### src/rtl/wsp_serial_driver_if.sv
// Bundle between the test controller / wrapper side and the WSP initiator.
// WSP_DRV_COMPARE_EN adds exp_data/mismatch for on-the-fly response checking.
interface wsp_serial_driver_if #(
  parameter int MAX_LEN = 32,
  parameter int LEN_W   = 6
);
  logic               start;
  logic               op_wir;
  logic [LEN_W-1:0]   shift_len;
  logic [MAX_LEN-1:0] tx_data;
  logic               wso;
  logic               SelectWIR;
  logic               CaptureWR;
  logic               ShiftWR;
  logic               UpdateWR;
  logic               wsi;
  logic [MAX_LEN-1:0] rx_data;
  logic               busy;
  logic               done;
`ifdef WSP_DRV_COMPARE_EN
  logic [MAX_LEN-1:0] exp_data;
  logic               mismatch;

  modport master (
    output start, op_wir, shift_len, tx_data, wso, exp_data,
    input  SelectWIR, CaptureWR, ShiftWR, UpdateWR, wsi, rx_data, busy, done, mismatch
  );
  modport slave (
    input  start, op_wir, shift_len, tx_data, wso, exp_data,
    output SelectWIR, CaptureWR, ShiftWR, UpdateWR, wsi, rx_data, busy, done, mismatch
  );
`else
  modport master (
    output start, op_wir, shift_len, tx_data, wso,
    input  SelectWIR, CaptureWR, ShiftWR, UpdateWR, wsi, rx_data, busy, done
  );
  modport slave (
    input  start, op_wir, shift_len, tx_data, wso,
    output SelectWIR, CaptureWR, ShiftWR, UpdateWR, wsi, rx_data, busy, done
  );
`endif
endinterface

### src/rtl/wsp_serial_driver.sv
// IEEE 1500 WSP initiator: sequences Select/Capture/Shift/Update and shifts words LSB first.
// Optional macro WSP_DRV_COMPARE_EN adds masked compare of the captured word against exp_data.
module wsp_serial_driver #(
  parameter int MAX_LEN = 32,
  parameter int LEN_W   = 6
) (
  input logic                WRCK,
  input logic                WRSTN,
  wsp_serial_driver_if.slave bus
);

  typedef enum logic [2:0] {IDLE, SETUP, CAPTURE, SHIFT, UPDATE, DONE} state_t;

  state_t             state, state_nxt;
  logic               op_q;
  logic [LEN_W-1:0]   len_q;
  logic [LEN_W-1:0]   cnt_q;
  logic [MAX_LEN-1:0] tx_sh;
  logic [MAX_LEN-1:0] rx_sh;
  logic [MAX_LEN-1:0] rx_q;
  logic [MAX_LEN-1:0] rx_aligned;
  logic               sel_c, cap_c, sh_c, upd_c, wsi_c, busy_c, done_c;

  function automatic logic [LEN_W-1:0] clamp_len(input logic [LEN_W-1:0] l);
    if (l > LEN_W'(MAX_LEN)) return LEN_W'(MAX_LEN);
    return l;
  endfunction

  // The last len bits shifted in sit at the top of rx_sh; bring them down to bit 0.
  function automatic logic [MAX_LEN-1:0] align_rx(input logic [MAX_LEN-1:0] r,
                                                  input logic [LEN_W-1:0]   l);
    if (l == '0) return '0;
    return r >> (LEN_W'(MAX_LEN) - l);
  endfunction

  assign rx_aligned = align_rx(rx_sh, len_q);

  always_ff @(posedge WRCK or negedge WRSTN) begin
    if (!WRSTN) state <= IDLE;
    else        state <= state_nxt;
  end

  always_comb begin
    state_nxt = state;
    case (state)
      IDLE:    if (bus.start) state_nxt = SETUP;
      SETUP:   state_nxt = CAPTURE;
      CAPTURE: state_nxt = (len_q == '0) ? UPDATE : SHIFT;
      SHIFT:   if (cnt_q == LEN_W'(1)) state_nxt = UPDATE;
      UPDATE:  state_nxt = DONE;
      DONE:    state_nxt = IDLE;
      default: state_nxt = IDLE;
    endcase
  end

  always_comb begin
    sel_c  = 1'b0;
    cap_c  = 1'b0;
    sh_c   = 1'b0;
    upd_c  = 1'b0;
    wsi_c  = 1'b0;
    busy_c = 1'b0;
    done_c = 1'b0;
    case (state)
      SETUP:   begin sel_c = op_q; busy_c = 1'b1; end
      CAPTURE: begin sel_c = op_q; busy_c = 1'b1; cap_c = 1'b1; end
      SHIFT:   begin sel_c = op_q; busy_c = 1'b1; sh_c = 1'b1; wsi_c = tx_sh[0]; end
      UPDATE:  begin sel_c = op_q; busy_c = 1'b1; upd_c = 1'b1; end
      DONE:    done_c = 1'b1;
      default: ;
    endcase
  end

  // Operand latch and serial datapath
  always_ff @(posedge WRCK or negedge WRSTN) begin
    if (!WRSTN) begin
      op_q  <= 1'b0;
      len_q <= '0;
      cnt_q <= '0;
      tx_sh <= '0;
      rx_sh <= '0;
      rx_q  <= '0;
    end else begin
      case (state)
        IDLE: if (bus.start) begin
          op_q  <= bus.op_wir;
          len_q <= clamp_len(bus.shift_len);
          cnt_q <= clamp_len(bus.shift_len);
          tx_sh <= bus.tx_data;
        end
        SHIFT: begin
          tx_sh <= tx_sh >> 1;
          rx_sh <= {bus.wso, rx_sh[MAX_LEN-1:1]};
          cnt_q <= cnt_q - LEN_W'(1);
        end
        UPDATE: rx_q <= rx_aligned;
        default: ;
      endcase
    end
  end

`ifdef WSP_DRV_COMPARE_EN
  logic [MAX_LEN-1:0] exp_q;
  logic               mismatch_q;

  function automatic logic [MAX_LEN-1:0] len_mask(input logic [LEN_W-1:0] l);
    if (l == '0) return '0;
    return {MAX_LEN{1'b1}} >> (LEN_W'(MAX_LEN) - l);
  endfunction

  always_ff @(posedge WRCK or negedge WRSTN) begin
    if (!WRSTN) begin
      exp_q      <= '0;
      mismatch_q <= 1'b0;
    end else if (state == IDLE && bus.start) begin
      exp_q <= bus.exp_data;
    end else if (state == UPDATE) begin
      mismatch_q <= |((rx_aligned ^ exp_q) & len_mask(len_q));
    end
  end

  assign bus.mismatch = mismatch_q;
`endif

  assign bus.SelectWIR = sel_c;
  assign bus.CaptureWR = cap_c;
  assign bus.ShiftWR   = sh_c;
  assign bus.UpdateWR  = upd_c;
  assign bus.wsi       = wsi_c;
  assign bus.busy      = busy_c;
  assign bus.done      = done_c;
  assign bus.rx_data   = rx_q;

endmodule

### src/flat_wrapper.sv
// flat-port wrapper written by rule: the top's interface ports become plain ports
module wsp_serial_driver_flat 
#(
  parameter int MAX_LEN = 32,
  parameter int LEN_W   = 6
)
  (WRCK, WRSTN, bus_start, bus_op_wir, bus_shift_len, bus_tx_data, bus_wso, bus_SelectWIR, bus_CaptureWR, bus_ShiftWR, bus_UpdateWR, bus_wsi, bus_rx_data, bus_busy, bus_done);
  wsp_serial_driver_if #(.MAX_LEN(MAX_LEN), .LEN_W(LEN_W)) bus_i ();
  input logic WRCK;
  input logic WRSTN;
  input wire logic [$bits(bus_i.start)-1:0] bus_start;
  input wire logic [$bits(bus_i.op_wir)-1:0] bus_op_wir;
  input wire logic [$bits(bus_i.shift_len)-1:0] bus_shift_len;
  input wire logic [$bits(bus_i.tx_data)-1:0] bus_tx_data;
  input wire logic [$bits(bus_i.wso)-1:0] bus_wso;
  output wire logic [$bits(bus_i.SelectWIR)-1:0] bus_SelectWIR;
  output wire logic [$bits(bus_i.CaptureWR)-1:0] bus_CaptureWR;
  output wire logic [$bits(bus_i.ShiftWR)-1:0] bus_ShiftWR;
  output wire logic [$bits(bus_i.UpdateWR)-1:0] bus_UpdateWR;
  output wire logic [$bits(bus_i.wsi)-1:0] bus_wsi;
  output wire logic [$bits(bus_i.rx_data)-1:0] bus_rx_data;
  output wire logic [$bits(bus_i.busy)-1:0] bus_busy;
  output wire logic [$bits(bus_i.done)-1:0] bus_done;
  assign bus_i.start = bus_start;
  assign bus_i.op_wir = bus_op_wir;
  assign bus_i.shift_len = bus_shift_len;
  assign bus_i.tx_data = bus_tx_data;
  assign bus_i.wso = bus_wso;
  assign bus_SelectWIR = bus_i.SelectWIR;
  assign bus_CaptureWR = bus_i.CaptureWR;
  assign bus_ShiftWR = bus_i.ShiftWR;
  assign bus_UpdateWR = bus_i.UpdateWR;
  assign bus_wsi = bus_i.wsi;
  assign bus_rx_data = bus_i.rx_data;
  assign bus_busy = bus_i.busy;
  assign bus_done = bus_i.done;
  wsp_serial_driver #(.MAX_LEN(MAX_LEN), .LEN_W(LEN_W)) u_core (.WRCK(WRCK), .WRSTN(WRSTN), .bus(bus_i));
endmodule
### config.mk
export PLATFORM = asap7
export DESIGN_NAME = wsp_serial_driver_flat
export DESIGN_NICKNAME = d
export VERILOG_FILES = /design/src/rtl/wsp_serial_driver_if.sv /design/src/rtl/wsp_serial_driver.sv /design/src/flat_wrapper.sv
export SDC_FILE = /design/constraint.sdc
export NUM_CORES = 1
export LEC_CHECK = 0
export ABC_CLOCK_PERIOD_IN_PS = 951
export BUFFER_PORTS_ARGS = -buffer_cell BUFx2_ASAP7_75t_R
export CAP_MARGIN = 20
export CORE_MARGIN = 1
export CORE_UTILIZATION = 58
export CORNER = TC
export DETAILED_ROUTE_END_ITERATION = 7
export GPL_ROUTABILITY_DRIVEN = 0
export MAX_ROUTING_LAYER = M5
export PLACE_DENSITY = 0.8
export SKIP_CTS_REPAIR_TIMING = 1
export SLEW_MARGIN = 10
export SYNTH_ARGS = -nofsm -noshare
export SYNTH_HDL_FRONTEND = slang
export SYNTH_SLANG_ARGS = --single-unit
### constraint.sdc
# times in ps, capacitances in fF
create_clock -name WRCK -period 951 [get_ports WRCK]
set_input_delay 142.65 -clock WRCK [delete_from_list [all_inputs] [get_ports WRCK]]
set_output_delay 142.65 -clock WRCK [all_outputs]
set_load 3 [all_outputs]
* Word level (Yosys, flattened, before mapping) *
Index checks and enable logic that the tools add are counted.

cells by class
  order comparisons = 1
  shift-type cells = 1
  add/sub/neg operators = 2
  muxes and demuxes = 23
  eq/ne operators = 8
  reductions and logical operators = 7

operators by type and width
  operator                                                                  number
  32-bit 2-to-1 mux                                                         3
  32-bit one-hot mux with 2 select lines                                    1
  32-bit by 6-bit >> shifter with 32-bit output                             1
  6-bit 2-to-1 mux                                                          3
  3-bit one-hot mux with 5 select lines                                     1
  6-bit one-hot mux with 2 select lines                                     1
  1-bit 2-to-1 mux                                                          11
  3-bit 2-to-1 mux                                                          3
  3-bit by 2-bit == test with 1-bit output (second input constant)          2
  3-bit == test (second input constant)                                     2
  6-bit by 1-bit == test with 1-bit output (second input constant)          1
  6-bit greater-than comparator (second input constant)                     1
  6-bit logical NOT                                                         1
  2-bit AND reduction                                                       3
  6-bit by 1-bit subtractor with 6-bit output (second input constant)       1
  6-bit subtractor (first input constant)                                   1
  4-bit OR reduction                                                        1
  3-bit by 1-bit == test with 1-bit output (second input constant)          1
  3-bit logical NOT                                                         1
  2-bit by 1-bit inequality test with 1-bit output (second input constant)  1
  2-bit inequality test (second input constant)                             1
  2-bit nonzero test                                                        1

word-level totals
  output and inout bits = 39
  register bits after elaboration = 112
  logic and storage cells = 49

* Longest topological paths before layout *
Gate-level depths: netlist of the first run.

  depth in word-level cells = 7
  gate-level depth with buffers = 9
  depth with buffers taken out = 6

* Least setup slack after synthesis of the first run *
OpenSTA, ideal clock, no wires.

  kind = register to output
  from = register u_core.state[0]
  to = output port bus_UpdateWR
  slack = 558.9 ps
  arrival time = 249.5 ps
  cell stages (with the launch flop) = 7
  buffers on the path = 3
  data required time = 808.4 ps
  cells stage by stage = DFFASRHQNx1 NAND2x1 OR2x2 BUFx3 INVx1 BUFx2 BUFx3

on the way
  longest elaborated chain between the ends = 2

ends and longest elaborated chain
  element                   RTL line                 source
  start: declaration        wsp_serial_driver.sv:14  state_t state, state_nxt;
  start signal: assignment  wsp_serial_driver.sv:40  else state <= state_nxt;
  3-bit == test             wsp_serial_driver.sv:64  case (state)
  1-bit 2-to-1 mux          wsp_serial_driver.sv:64
  end: declaration          flat_wrapper.sv:19       output wire logic [$bits(bus_i.UpdateWR)-1:0] bus_UpdateWR;

Every way passes these cells.

* Worst setup path in the final report of the first run *
  from = register u_core.state[2]
  to = output port bus_ShiftWR

on the way
  longest elaborated chain between the ends = 2

ends and longest elaborated chain
  element                                   RTL line                 source
  3-bit by 2-bit == test with 1-bit output  wsp_serial_driver.sv:64
  1-bit 2-to-1 mux                          wsp_serial_driver.sv:64
  end: declaration                          flat_wrapper.sv:18       output wire logic [$bits(bus_i.ShiftWR)-1:0] bus_ShiftWR;

Every way passes these cells.

==> results of run 1 <==
-- synth_stat cells (5+ instances only) --
cell	count	area share [%]
DFFASRHQNx1	112	43
INVx1	79	3.5
AO21x1	69	6.1
OA211x2	57	6.7
OR3x1	54	4.7
AND2x2	44	3.9
AOI21x1	41	4.8
BUFx2	40	2.9
AO32x1	38	4.4
OR2x2	35	3.1
OA21x2	24	2.5
AND3x1	20	1.8
NAND2x1	18	1.6
OAI22x1	14	2.0
OAI21x1	10	1.2
BUFx6f	8	1.2
AOI211x1	6	1.1
BUFx3	6	0.53
AO221x1	5	0.73
-- logic make-up (layout without fill, tap and decap cells) --
logic type	after synthesis	in the layout	synth area share, %
simple gates	186	186	16.79
flops	112	112	42.56
buf+inv	136	183	8.331
xor+xnor	6	6	0.9939
other cells	1	112	0.04385
compound gates	276	276	31.28
-- area by class of cell --
class	count	area, um^2
clock buffer	10	1.094
clock inverter	6	1.312
fill	890	57.91
inverter	81	3.587
multi-input combinational	468	48.95
sequential	112	42.46
tap	96	2.799
tie	112	4.899
timing repair buffer	86	6.357
-- path summary, 6_finish.rpt --
kind,slack [ps],to,start
min in group asynchronous,84,u_core.bus.rx_data[29]$_DFFE_PN0P_,WRSTN
max,329,bus_ShiftWR,u_core.state[2]$_DFFE_PN0P_
max reg2reg,474,u_core.cnt_q[5]$_DFFE_PN0P_,u_core.state[2]$_DFFE_PN0P_
max in group asynchronous,706,u_core.tx_sh[4]$_DFFE_PN0P_,WRSTN
min reg2reg,56,u_core.bus.rx_data[27]$_DFFE_PN0P_,u_core.bus.rx_data[27]$_DFFE_PN0P_
min,56,u_core.bus.rx_data[27]$_DFFE_PN0P_,u_core.bus.rx_data[27]$_DFFE_PN0P_
-- power by group --
group | switching, uW | total, uW | internal (uW) | leakage [uW]
logic | 12.7 | 23.2 | 10.4 | 0.0654
registers | 3.42 | 91.2 | 87.8 | 0.0173
clock network | 50.8 | 76.3 | 25.4 | 0.00220
total | 67.0 | 191 | 124 | 0.0850
-- sequential cells by signal (all words and copies together) (netlist names) --
name,count
u_core.bus.rx_data,32
u_core.len_q,6
u_core.op_q,1
u_core.tx_sh,32
u_core.state,3
u_core.rx_sh,32
u_core.cnt_q,6
-- worst reg2reg max path: cells and delay by family (launching register included) --
family / cells / stage delay [ps]
buf+inv: 3 / 231
flops: 1 / 84
simple gates: 3 / 118
compound gates: 1 / 29
-- through the flow --
step,hold slack [ps],utilization [%]
2_1_floorplan,54.75,-
3_3_place_gp,57.26,64.39
3_5_place_dp,58.04,64.39
4_1_cts,56.53,65.81
5_1_grt,57.68,65.81
6_report,56.32,65.81
-- per-layer routing --
metal / global-route usage (%) / routed length, um
M4: 2.529 / 223
M7: - / 0
M3: 21.45 / 1019
M6: - / 0
M5: 2.489 / 53
M2: 27.06 / 727
-- layout by cell type, fill, tap and decap left out, drive strengths merged, types with 6 or more instances in the layout --
| master | Yosys | layout |
|---|---|---|
| AND2 | 44 | 44 |
| AND3 | 20 | 20 |
| AO21 | 69 | 69 |
| AO32 | 38 | 38 |
| AOI21 | 41 | 41 |
| AOI211 | 6 | 6 |
| BUF | 55 | 96 |
| DFFASRHQN | 112 | 112 |
| INV | 81 | 84 |
| NAND2 | 19 | 19 |
| OA21 | 24 | 24 |
| OA211 | 57 | 57 |
| OAI21 | 10 | 10 |
| OAI22 | 14 | 14 |
| OR2 | 35 | 35 |
| OR3 | 54 | 54 |
| TIEHI | 1 | 112 |
| XNOR2 | 6 | 6 |
==> impl.org, run 1 <==
** CTS
- At the later pin of the worst-skew pair, clock insertion delay measures 70 ps.
- Library cell used as clock root buffer :: BUFx4
- TritonCTS built the clock tree.
- Buffers inserted during clock tree synthesis total 9.
- The clock tree synthesis step divided the H-tree into 3 levels.
- Number of buffers between clock root and the deepest sink :: 2
- Clock transition time at the flip-flop clock pins of the worst setup and hold paths :: 35 ps
- Clock Sink Count :: 112

** Worst setup path
- Biggest cell delay along the critical path :: 133 ps
- Worst Path Required :: 808 ps
- Crit start category :: flop
- The number of cells on the worst reg-to-reg path is 7.
- The critical path runs through a total of 5 cells.
- The cell family contributing the most delay on the critical path is buffers and inverters.
- Cell-by-cell trace of the critical path :: INVx1 > OR3x1 > BUFx3 > INVx1 > BUFx2
- Crit path DAT :: 479 ps
- CP Buf/Inv Count :: 4
- Critical path type :: flop to output port
- Worst Setup End Kind :: output port
- Among all stages on the critical path, the largest delay is contributed by INVx1.
- Crit path top cell by count :: INVx1
- Max Fanout on Critical Path :: 39

** Logic synthesis
- Counting flops and latches in the post-synthesis netlist gives 112.
- Part of the Yosys area used for sequential elements :: 42.56%
- For this run, the leading register cell type out of synthesis is DFFASRHQNx1.
- Post-synthesis average cell area :: 0.1391 um^2
- The cell count after synthesis came out at 717.
- Number of distinct library cell variants in the gate-level netlist after synthesis :: 39
- Counting flops with an async set or reset pin after synthesis yields a share of 100.0%.
- Summing every instance area after synthesis gives 99.76 um^2.
- Number of synthesis warnings :: 1

** Timing
- For the pin with the worst max-slew slack, the measured transition is 245.6 ps.
- In the finished design, the share of the clock period the worst path needs comes to 65.37%.
- Maximum clock frequency :: 1609 MHz
- Worst setup slack after layout :: 329.4 ps
- The hold violation total from the final report came to 0.
- Setup total negative slack on the finished layout was measured at 0 ps.
- Skew final :: 6.594 ps
- Setup violations remaining at the end of the flow were counted as 0.
- Setup repair after global routing left no endpoint under its margin.
- The worst pin sits at a relative slew slack of 23.24%.
- Counting I/O delays and the setup requirement, the final critical path takes 621.6 ps.
- The max-slew violation count was 0.

** Final layout
- Summing all non-filler instances in the final layout gives an area of 111.5 um^2.
- Number of nets in the layout :: 913
- Cells with a size suffix above 1 make up 31.77% of the layout.
- The repair_antennas step left the layout with diodes totalling 0.
- From synthesis to final layout, the design area changed by 11.72%.
- The finished layout holds 971 standard cells, fillers aside.

** Power and ir drop
- VDD sags by at most 747.4 uV.
- Total Power Consumption :: 190.7 uW
- Static leakage :: 0.08495 uW
- For this design the ratio of total power to cell area is 1711 nW/um^2.

** Worst hold path
- Worst Hold Path Cells :: 1
- The path class of the tightest hold or removal check is flop to flop.

** Die
- Starting utilization of the core area :: 58.90%
- From left edge to right edge, the die measures 15.11 um.
- Chip Height :: 15.11 um
- Total core area :: 169.4 um^2
- 82 I/O pins were placed.
- In this run the core area contains 48 standard-cell rows.
- The die covers 228.4 um^2.

** Placement
- DPL Wire Length :: 1481 um
- Once placement completed, the tool counted placed cells totaling 955.
- Worst Setup Slack post-DPL :: 410.8 ps
- Post-Place Cell Area :: 109.0 um^2
- Port Buffers :: 81

** Route
- Total wire length after detailed routing :: 2024 um
- Residual DRC :: 0
- Final routed wire length divided by cell count :: 2.084 um
- Antenna-violating nets left :: 0
- First-pass iteration count of the detailed router :: 6
- Average via count per standard cell :: 7.653
- The detailed router placed 7431 vias in this run.
- Initial DRC Count :: 383

** GRT
- Number of global-route vias before repair :: 6714
- Entering global routing, the biggest net connects 62 pins.
- Across every metal layer, demand over resource in global routing totals 14.22%.
- First-pass GRT wire length :: 3314 um
- For this run the aggregate overflow at the end of global routing stands at 0.

** Flow run
- The tool flagged a number of max-cap violations equal to 0.

** Outcome
- Run status :: completed
Power figures use the tool's default switching activity.
==> run 2, diff against run 1 <==
--- a/config.mk
+++ b/config.mk
@@ -5,16 +5,16 @@
 export SDC_FILE = /design/constraint.sdc
 export NUM_CORES = 1
 export LEC_CHECK = 0
-export ABC_CLOCK_PERIOD_IN_PS = 951
+export ABC_CLOCK_PERIOD_IN_PS = 540
 export BUFFER_PORTS_ARGS = -buffer_cell BUFx2_ASAP7_75t_R
 export CAP_MARGIN = 20
 export CORE_MARGIN = 1
-export CORE_UTILIZATION = 58
+export CORE_UTILIZATION = 54
 export CORNER = TC
 export DETAILED_ROUTE_END_ITERATION = 7
 export GPL_ROUTABILITY_DRIVEN = 0
 export MAX_ROUTING_LAYER = M5
-export PLACE_DENSITY = 0.8
+export PLACE_DENSITY = 0.79
 export SKIP_CTS_REPAIR_TIMING = 1
 export SLEW_MARGIN = 10
 export SYNTH_ARGS = -nofsm -noshare
==> constraint.sdc (replaced) <==
# times in ps, capacitances in fF
create_clock -name WRCK -period 540 [get_ports WRCK]
set_input_delay 81 -clock WRCK [delete_from_list [all_inputs] [get_ports WRCK]]
set_output_delay 81 -clock WRCK [all_outputs]
set_load 3 [all_outputs]
==> run 2 against run 1 <==
  * Sequential share of layout area down 0.16 points
  * Power up 76%
  * Flip-flop and latch count unchanged
  * Routed wire length up 0.30%
  * Largest cell class unchanged
  * Highest routed layer unchanged
==> impl.org, run 2 (synthesis gave the netlist of run 1 again) <==
** Outcome
- Run status :: completed

** Worst setup path
- In this run the critical register-to-register path is captured at u_core.bus.rx_data[16]$_DFFE_PN0P_.
- The peak per-stage delay on the critical path was 87 ps (-46 ps).
- The critical path goes through INVx1 > OR3x1 > BUFx3 > NOR2x1 > BUFx2.
- Number of cell instances on the worst register-to-register path :: 7 (unchanged)
- In this run the critical register-to-register path is launched from u_core.len_q[1]$_DFFE_PN0P_.
- CP Buf/Inv Count :: 3 (-1)
- Broken down by cell family, the worst path's largest delay share belongs to buffers and inverters.
- The largest fanout on the critical path came to 37 (-5.1%).
- Critical path type :: flop to output port
- Setup slack, reg-to-reg :: 143 ps (-331 ps)
- Crit start category :: flop
- The slowest stage of the critical path is the DFFASRHQNx1 cell.
- The worst setup path is captured at an output port.
- The required time of the critical path is 459 ps (-349 ps).
- The arrival time at the worst endpoint was 350 ps (-129 ps).

** GRT
- Number of global-route vias before repair :: 6561 (-2.3%)
- The total global routing track utilization was 12.94% (-1.3 points).
- First-pass GRT wire length :: 3220 um (-2.8%)
- Pin count of the biggest net entering global routing :: 113 (+82%)
- Total global routing overflow :: 0 (unchanged)

** Final layout
- Number of nets in the layout :: 917 (+0.44%)
- The total inserted antenna cells came to 0 (unchanged).
- The share of cells above drive strength 1 was 32.08% (+0.31 points).
- The count of filler cells inserted in the layout came to 1028 (+16%).
- The core utilization of the finished layout is 61.17% (-4.6 points).
- Post-Layout Cell Count :: 979 (+0.82%)
- Relative area change from synthesis to final layout :: 12.20%
- In the layout the commonest cells are DFFASRHQNx1 (112), TIEHIx1 (112), BUFx2 (80).

** Timing
- Min Clock Period, post-route :: 431.4 ps
- Of the available clock period, the critical path in the final layout requires 79.89%.
- For this run, the top clock speed supported by timing is 2318 MHz.
- Least-Margin Pin Slew :: 251.3 ps (+5.635 ps)
- Setup repair after global routing left no endpoint under its margin.
- The worst slew margin relative to its limit was 21.48% (-1.8 points).
- The setup skew after layout was 6.701 ps (+0.1074 ps).
- The hold violation total from the final report is 0 (unchanged).
- The max-slew violation count came to 0 (unchanged).
- Setup_tns :: 0 ps (unchanged)
- Setup violations, final :: 0 (unchanged)

** CTS
- The post-CTS clock slew at the launch and capture registers of the worst setup and hold paths came to 36 ps (about the same).
- Number of buffers between clock root and the deepest sink :: 2 (unchanged)
- Clock tree from TritonCTS :: built
- The number of buffers created by CTS is 9 (unchanged).
- The deepest level of the CTS H-tree came to 3 (unchanged).
- The number of sinks handled by clock tree synthesis is 112 (unchanged).
- The clock latency at the later pin of the worst-skew pair is 70 ps (about the same).
- CTS placed an instance of BUFx4 at the clock tree root.

** Route
- Detailed-routed wire length on M3 :: 972 um (-4.6%)
- Residual DRC :: 0 (unchanged)
- Routed M2 length :: 789 um (+8.5%)
- Via count of the routed design :: 7575 (+1.9%)
- The number of optimization iterations in the first detailed-route pass came to 4 (-2).
- Antenna-violating nets left :: 0 (unchanged)
- Average via count per standard cell :: 7.737 (+1.1%)
- Length of routed M4 wiring :: 200 um (-10%)
- Signal routing reaches up to M5.
- Final routed wire length divided by cell count :: 2.074 um (-0.52%)
- Total wire length after detailed routing :: 2030 um (+0.30%)
- The number of DRC violations after detailed-routing iteration 0 came to 312 (-19%).

** Power and ir drop
- Cell internal pwr :: 213.8 uW (+73%)
- Total Power Consumption :: 335.4 uW (+76%)
- The power density over the cells is 2997 nW/um^2 (+75%).
- The clock power share came to 39.9% (about the same).
- The part of the total power dissipated in combinational logic was 12.2% (about the same).
- The net switching share of the total power is 36.22% (+1.1 points).
- The maximum vdd drop came to 1358 uV (+82%).
- Sequential share of power :: 47.9% (about the same)
- The static leakage is 0.08587 uW (+1.1%).
- Switching pwr :: 121.5 uW (+81%)

** Flow run
- Total of max-cap violations :: 0 (unchanged)

** Placement
- DPL Wire Length :: 1431 um (-3.4%)
- The number of I/O port buffers is 81 (unchanged).
- Placed cells :: 963 (+0.84%)

** Die
- Area of the die :: 243.1 um^2 (+6.4%)
- Starting utilization of the core area :: 54.52% (-4.4 points)
- The height of the die is 15.59 um (+3.2%).
- Ports :: 82 (unchanged)
- The floorplan die width came to 15.59 um (+3.2%).
- The number of cell rows came to 50 (+4.2%).
- The area of the core was 183.0 um^2 (+8.0%).

** Worst hold path
- The startpoint identified for the worst hold timing path is bus_tx_data[31].
- Type of the most critical hold path :: input pin to flop
- End point of the worst hold path :: u_core.tx_sh[31]$_DFFE_PN0P_
- Worst Hold Path Cells :: 2 (+1)
-- run 2: per-layer routing --
metal	vias up	GRT usage, %
M1	2769	-
M2	4240	25.18
M3	507	18.75
M4	59	2.206
M5	0	2.779
M6	0	-
M7	-	-
-- run 2: worst max path at each step --
stage	endpoint	startpoint	slack [ps]	cells after the start
2_1_floorplan	bus_UpdateWR	u_core.state[0]$_DFFE_PN0P_	210	6
3_3_place_gp	u_core.bus.rx_data[5]$_DFFE_PN0P_	u_core.len_q[0]$_DFFE_PN0P_	160	7
3_5_place_dp	u_core.bus.rx_data[5]$_DFFE_PN0P_	u_core.len_q[1]$_DFFE_PN0P_	159	6
4_1_cts	bus_wsi	u_core.state[2]$_DFFE_PN0P_	105	5
5_1_grt	bus_ShiftWR	u_core.state[2]$_DFFE_PN0P_	94	5
6_report	bus_wsi	u_core.state[2]$_DFFE_PN0P_	109	5
-- run 2: layout make-up --
type	count	area (um^2)	share of cell area [%]
tie	112	4.899	4.377
clock buffer	9	0.9185	0.8206
inverter	81	3.587	3.204
sequential	112	42.46	37.93
multi-input combinational	468	48.95	43.73
timing repair buffer	90	6.765	6.044
tap	100	2.916	2.605
clock inverter	7	1.443	1.290
-- run 2: worst register-to-register path, delay by kind of cell (launching register included) --
family	cells	stage delay, ps
AO/OA/AOI/OAI	3	82
buffers and inverters	2	147
flip-flops	1	97
AND/OR/NAND/NOR	2	54
-- run 2: metrics by stage --
stage,area (um^2),worst slack (ps),hold slack [ps]
2_1_floorplan,104.6,209.5,54.75
3_3_place_gp,109.6,159.5,56.82
3_5_place_dp,109.6,158.6,57.55
4_1_cts,111.9,104.8,22.93
5_1_grt,111.9,93.74,20.96
6_report,111.9,108.6,25.58
-- run 2: power groups by stage --
| stage | clock network, uW | logic, uW | registers (uW) |
|---|---|---|---|
| detailed placement | 0 | 40.4 | 166 |
| floorplan | 0 | 28.0 | 165 |
| finish | 134 | 40.9 | 161 |
| CTS | 136 | 40.5 | 160 |
| global placement | 0 | 40.2 | 166 |
| global route | 142 | 43.2 | 161 |
==> run 3, diff against run 2 <==
--- a/config.mk
+++ b/config.mk
@@ -5,7 +5,8 @@
 export SDC_FILE = /design/constraint.sdc
 export NUM_CORES = 1
 export LEC_CHECK = 0
-export ABC_CLOCK_PERIOD_IN_PS = 540
+export ABC_AREA = 1
+export ABC_CLOCK_PERIOD_IN_PS = 380
 export BUFFER_PORTS_ARGS = -buffer_cell BUFx2_ASAP7_75t_R
 export CAP_MARGIN = 20
 export CORE_MARGIN = 1
@@ -14,7 +15,7 @@
 export DETAILED_ROUTE_END_ITERATION = 7
 export GPL_ROUTABILITY_DRIVEN = 0
 export MAX_ROUTING_LAYER = M5
-export PLACE_DENSITY = 0.79
+export PLACE_DENSITY = 0.78
 export SKIP_CTS_REPAIR_TIMING = 1
 export SLEW_MARGIN = 10
 export SYNTH_ARGS = -nofsm -noshare
==> constraint.sdc (replaced) <==
# times in ps, capacitances in fF
create_clock -name WRCK -period 380 [get_ports WRCK]
set_input_delay 57 -clock WRCK [delete_from_list [all_inputs] [get_ports WRCK]]
set_output_delay 57 -clock WRCK [all_outputs]
set_load 3 [all_outputs]
==> run 3 against run 2 <==
  * Area after synthesis up 6.9%
  * Global-route usage is 0.16 points lower
  * First-iteration DRC count fell by 33%
  * Synthesized cell count increased by 11%
  * Non-clock buffer count grew 30
  * Flip-flop and latch count stayed put
  * Utilization rose by 2.6 points
  * Critical path type unchanged
  * Highest routed layer unchanged
==> impl.org, run 3 <==
** Outcome
- The run finished with clean final reports.

** Power and ir drop
- The maximum vdd drop was 8973 uV (+560%).
- Sequential share of power :: 25.4% (-22 points)
- The internal power consumption was 1020 uW (+380%).
- Static leakage :: 0.09001 uW (+4.8%)
- Clock network fraction of total power :: 9.4% (-30 points)
- Power density normalized to cell area :: 17540 nW/um^2 (+490%)
- Total Power Consumption :: 2155 uW (+540%)
- Part of the total power dissipated in combinational logic :: 65.1% (+53 points)
- Switching pwr :: 1134 uW (+830%)
- Net Sw Frac :: 52.64% (+16 points)

** Worst hold path
- The worst hold path terminates at u_core.tx_sh[13]$_DFFE_PN0P_.
- Worst Hold Path Cells :: 2 (unchanged)
- Type of the most critical hold path :: input pin to flop
- Hold path startpoint :: bus_tx_data[13]

** Final layout
- The final net count is 1036 (+13%).
- The total inserted antenna cells is 0 (unchanged).
- Filler cell count :: 1092 (+6.2%)
- The library cell used most frequently in the layout, excluding fill and tap cells, is NOR2x1.
- The share of cells above drive strength 1 was 20.74% (-11 points).
- The number of standard cells in the layout, taps in and fillers out came to 1100 (+12%).
- From synthesis to final layout, the design area changed by 15.16%.
- The final instance area is 122.8 um^2 (+9.7%).
- Leaving out fill and tap cells, the most frequent cells in the layout are NOR2x1 (133), DFFASRHQNx1 (112), TIEHIx1 (112).

** Logic synthesis
- The biggest area contributor in the post-synthesis netlist is DFFASRHQNx1.
- After synthesis, the most frequently instantiated cells are NOR2x1 (134), DFFASRHQNx1 (112), INVx1 (106).
- The part of the Yosys area used for sequential elements came to 39.81% (-2.7 points).
- The proportion of netlist area held by the largest area contributor is 39.81% (-2.7 points).
- By instance count, the leading cell after synthesis is NOR2x1.
- Post-synthesis average cell area :: 0.1336 um^2 (-4.0%)
- The count of cell types in the netlist came to 34 (-13%).
- The number of warnings issued by yosys was 1 (unchanged).
- Synthesized instance count :: 798 (+11%)
- Top FF cell, synth :: DFFASRHQNx1
- Top cells by area, synth :: DFFASRHQNx1 (40%), NOR2x1 (11%), OAI21x1 (8.9%)
- The register bit count reported by yosys is 112 (unchanged).
- The async set-or-reset flop fraction in the synthesized netlist is 100.0% (unchanged).
- The mapped cell area is 106.6 um^2 (+6.9%).

** Route
- The via count came to 7645 (+0.92%).
- The total detailed-routing wirelength came to 2078 um (+2.4%).
- The number of design rule violations left after detail routing was 0 (unchanged).
- Routed M2 length :: 829 um (+5.1%)
- The count of antenna-violating nets left after detailed routing was 0 (unchanged).
- The number of DRC violations after detailed-routing iteration 0 was 209 (-33%).
- The detailed-route wire length per cell came to 1.889 um (-8.9%).
- Length of routed M4 wiring :: 193 um (-3.5%)
- Average via count per standard cell :: 6.950 (-10%)
- The M3 wire length is 994 um (+2.3%).
- First-pass iteration count of the detailed router :: 4 (unchanged)

** Worst setup path
- RR Endpoint :: u_core.bus.rx_data[4]$_DFFE_PN0P_
- The arrival time at the worst endpoint is 313 ps (-37 ps).
- In this run the critical register-to-register path is launched from u_core.len_q[0]$_DFFE_PN0P_.
- The setup slack of the most critical reg-to-reg path was 18 ps (-126 ps).
- The worst setup path is captured at an output port.
- Broken down by cell family, the worst path's largest delay share belongs to simple AND/OR/NAND/NOR gates.
- The required time of the critical path was 323 ps (-136 ps).
- The depth of the worst register-to-register path was 8 (+1).
- The worst setup path is of the flop to output port kind.
- The largest fanout on the critical path came to 39 (+5.4%).
- Crit start category :: flop
- Cell-by-cell trace of the critical path :: INVx1 > NAND2x1 > NOR2x1 > BUFx12 > AND2x2 > BUFx2
- Critical-path top delay cell :: DFFASRHQNx1
- Biggest cell delay along the critical path :: 69 ps (-17 ps)
- The sum of buffers and inverters on the critical path was 3 (unchanged).
- In this run the worst setup path begins at u_core.state[1]$_DFFE_PN0P_.

** Placement
- The standard cell area after detailed placement is 118.9 um^2 (+8.5%).
- The cell total after placement was 1069 (+11%).
- Worst Setup Slack post-DPL :: 29.81 ps (-128.8 ps)
- DPL Wire Length :: 1545 um (+8.0%)
- Port Buffers :: 81 (unchanged)

** CTS
- The post-CTS clock slew at the launch and capture registers of the worst setup and hold paths is 40 ps (+4 ps).
- The number of buffers created by CTS came to 9 (unchanged).
- Clock Sink Count :: 112 (unchanged)
- The tree is rooted in a BUFx4.
- Clock insertion delay at the later pin of the skew report :: 73 ps (+3 ps)
- TritonCTS built the clock tree.
- The buffer levels on the longest clock path was 2 (unchanged).
- The deepest level of the CTS H-tree was 3 (unchanged).

** Timing
- Slew Viols, Final :: 0 (unchanged)
- For this run, the top clock speed supported by timing is 2700 MHz.
- Skew final :: 6.983 ps (+0.2818 ps)
- Worst relative slew slack :: 48.70% (+27 points)
- The slew at the pin with the worst max-slew slack was 164.2 ps (-87.11 ps).
- The setup-violating endpoint count in the final report came to 0 (unchanged).
- Period Utilization, post-route :: 97.47%
- Setup_tns :: 0 ps (unchanged)
- The hold violation total from the final report came to 0 (unchanged).
- The worst-case setup margin in the final layout is 9.623 ps (-98.98 ps).
- Setup repair after global routing could not meet its margin everywhere.
- The smallest clock period supported by the final layout is computed as 370.4 ps.

** Die
- The initial core utilization was 55.37% (+0.85 points).
- Chip Height :: 16.05 um (+3.0%)
- The area of the core came to 192.6 um^2 (+5.3%).
- The I/O pin total is 82 (unchanged).
- FP Rows :: 51 (+2.0%)
- The area enclosed by the die boundary is 257.7 um^2 (+6.0%).
- Horizontal die dimension :: 16.05 um (+3.0%)

** GRT
- Total global routing overflow :: 0 (unchanged)
- Pin count of the biggest net entering global routing :: 78 (-31%)
- The total global routing track utilization came to 12.78% (-0.16 points).
- First-pass GRT wire length :: 3350 um (+4.0%)
- Number of global-route vias before repair :: 6731 (+2.6%)

** Flow run
- The number of max-cap violations was 0 (unchanged).
run 3: cell count changes after synthesis, sizes merged, moves of 25 or more:
cell   before  now
NOR2        4  134
AO22        5   36
OAI21      10   81
OA211      57    0
INV        81  109
AOI21      41   66
AO32       38    1
OR2        35    0
OR3        54    9
run 3: metrics by stage:
step                      utilization, %  hold slack, ps
final                              63.77           3.357
after global routing               63.77           1.233
after floorplan                        -           35.84
after global placement             61.72           60.74
after detailed placement           61.72           60.06
after CTS                          63.09          -2.436
run 3: kinds of logic after synthesis:
group           Yosys count  share of synthesized area (%)
compound gates          303                          31.91
simple gates            220                          18.76
other cells               1                        0.04102
flops                   112                          39.81
xor+xnor                  6                         0.9024
buf+inv                 156                          8.573
run 3: routing by layer:
layer | track usage (%) | vias up | part of all wire (%)
M5 | 2.339 | 0 | 2.9
M7 | - | - | 0
M6 | - | 0 | 0
M3 | 18.59 | 455 | 48
M2 | 25.22 | 4203 | 40
M1 | - | 2920 | -
M4 | 1.996 | 67 | 9.3
run 3: power by group through the flow:
stage	clock, uW	sequential (uW)	combinational [uW]
floorplan	0	537	1240
global placement	0	558	1380
detailed placement	0	560	1390
CTS	205	549	1390
global route	214	555	1470
finish	203	548	1400
run 3: layout make-up:
| cell class | count | area (um^2) | area share, % |
|---|---|---|---|
| tie cells | 112 | 4.899 | 3.989 |
| repair buffers | 120 | 9.973 | 8.121 |
| clock inverters | 6 | 1.502 | 1.223 |
| flip-flops and latches | 112 | 42.46 | 34.57 |
| clock buffers | 10 | 1.123 | 0.9142 |
| well taps | 102 | 2.974 | 2.422 |
| inverters | 109 | 4.826 | 3.930 |
| multi-input cells | 529 | 55.05 | 44.83 |
run 3: how the worst max path moves through the flow:
stage                                        end  slack, ps  cells after the start
2_1_floorplan                      bus_SelectWIR         77                      5
3_3_place_gp   u_core.bus.rx_data[4]$_DFFE_PN0P_         34                      8
3_5_place_dp   u_core.bus.rx_data[4]$_DFFE_PN0P_         30                      8
4_1_cts                                  bus_wsi        -14                      6
5_1_grt                                  bus_wsi         -3                      5
6_report                                 bus_wsi         10                      6
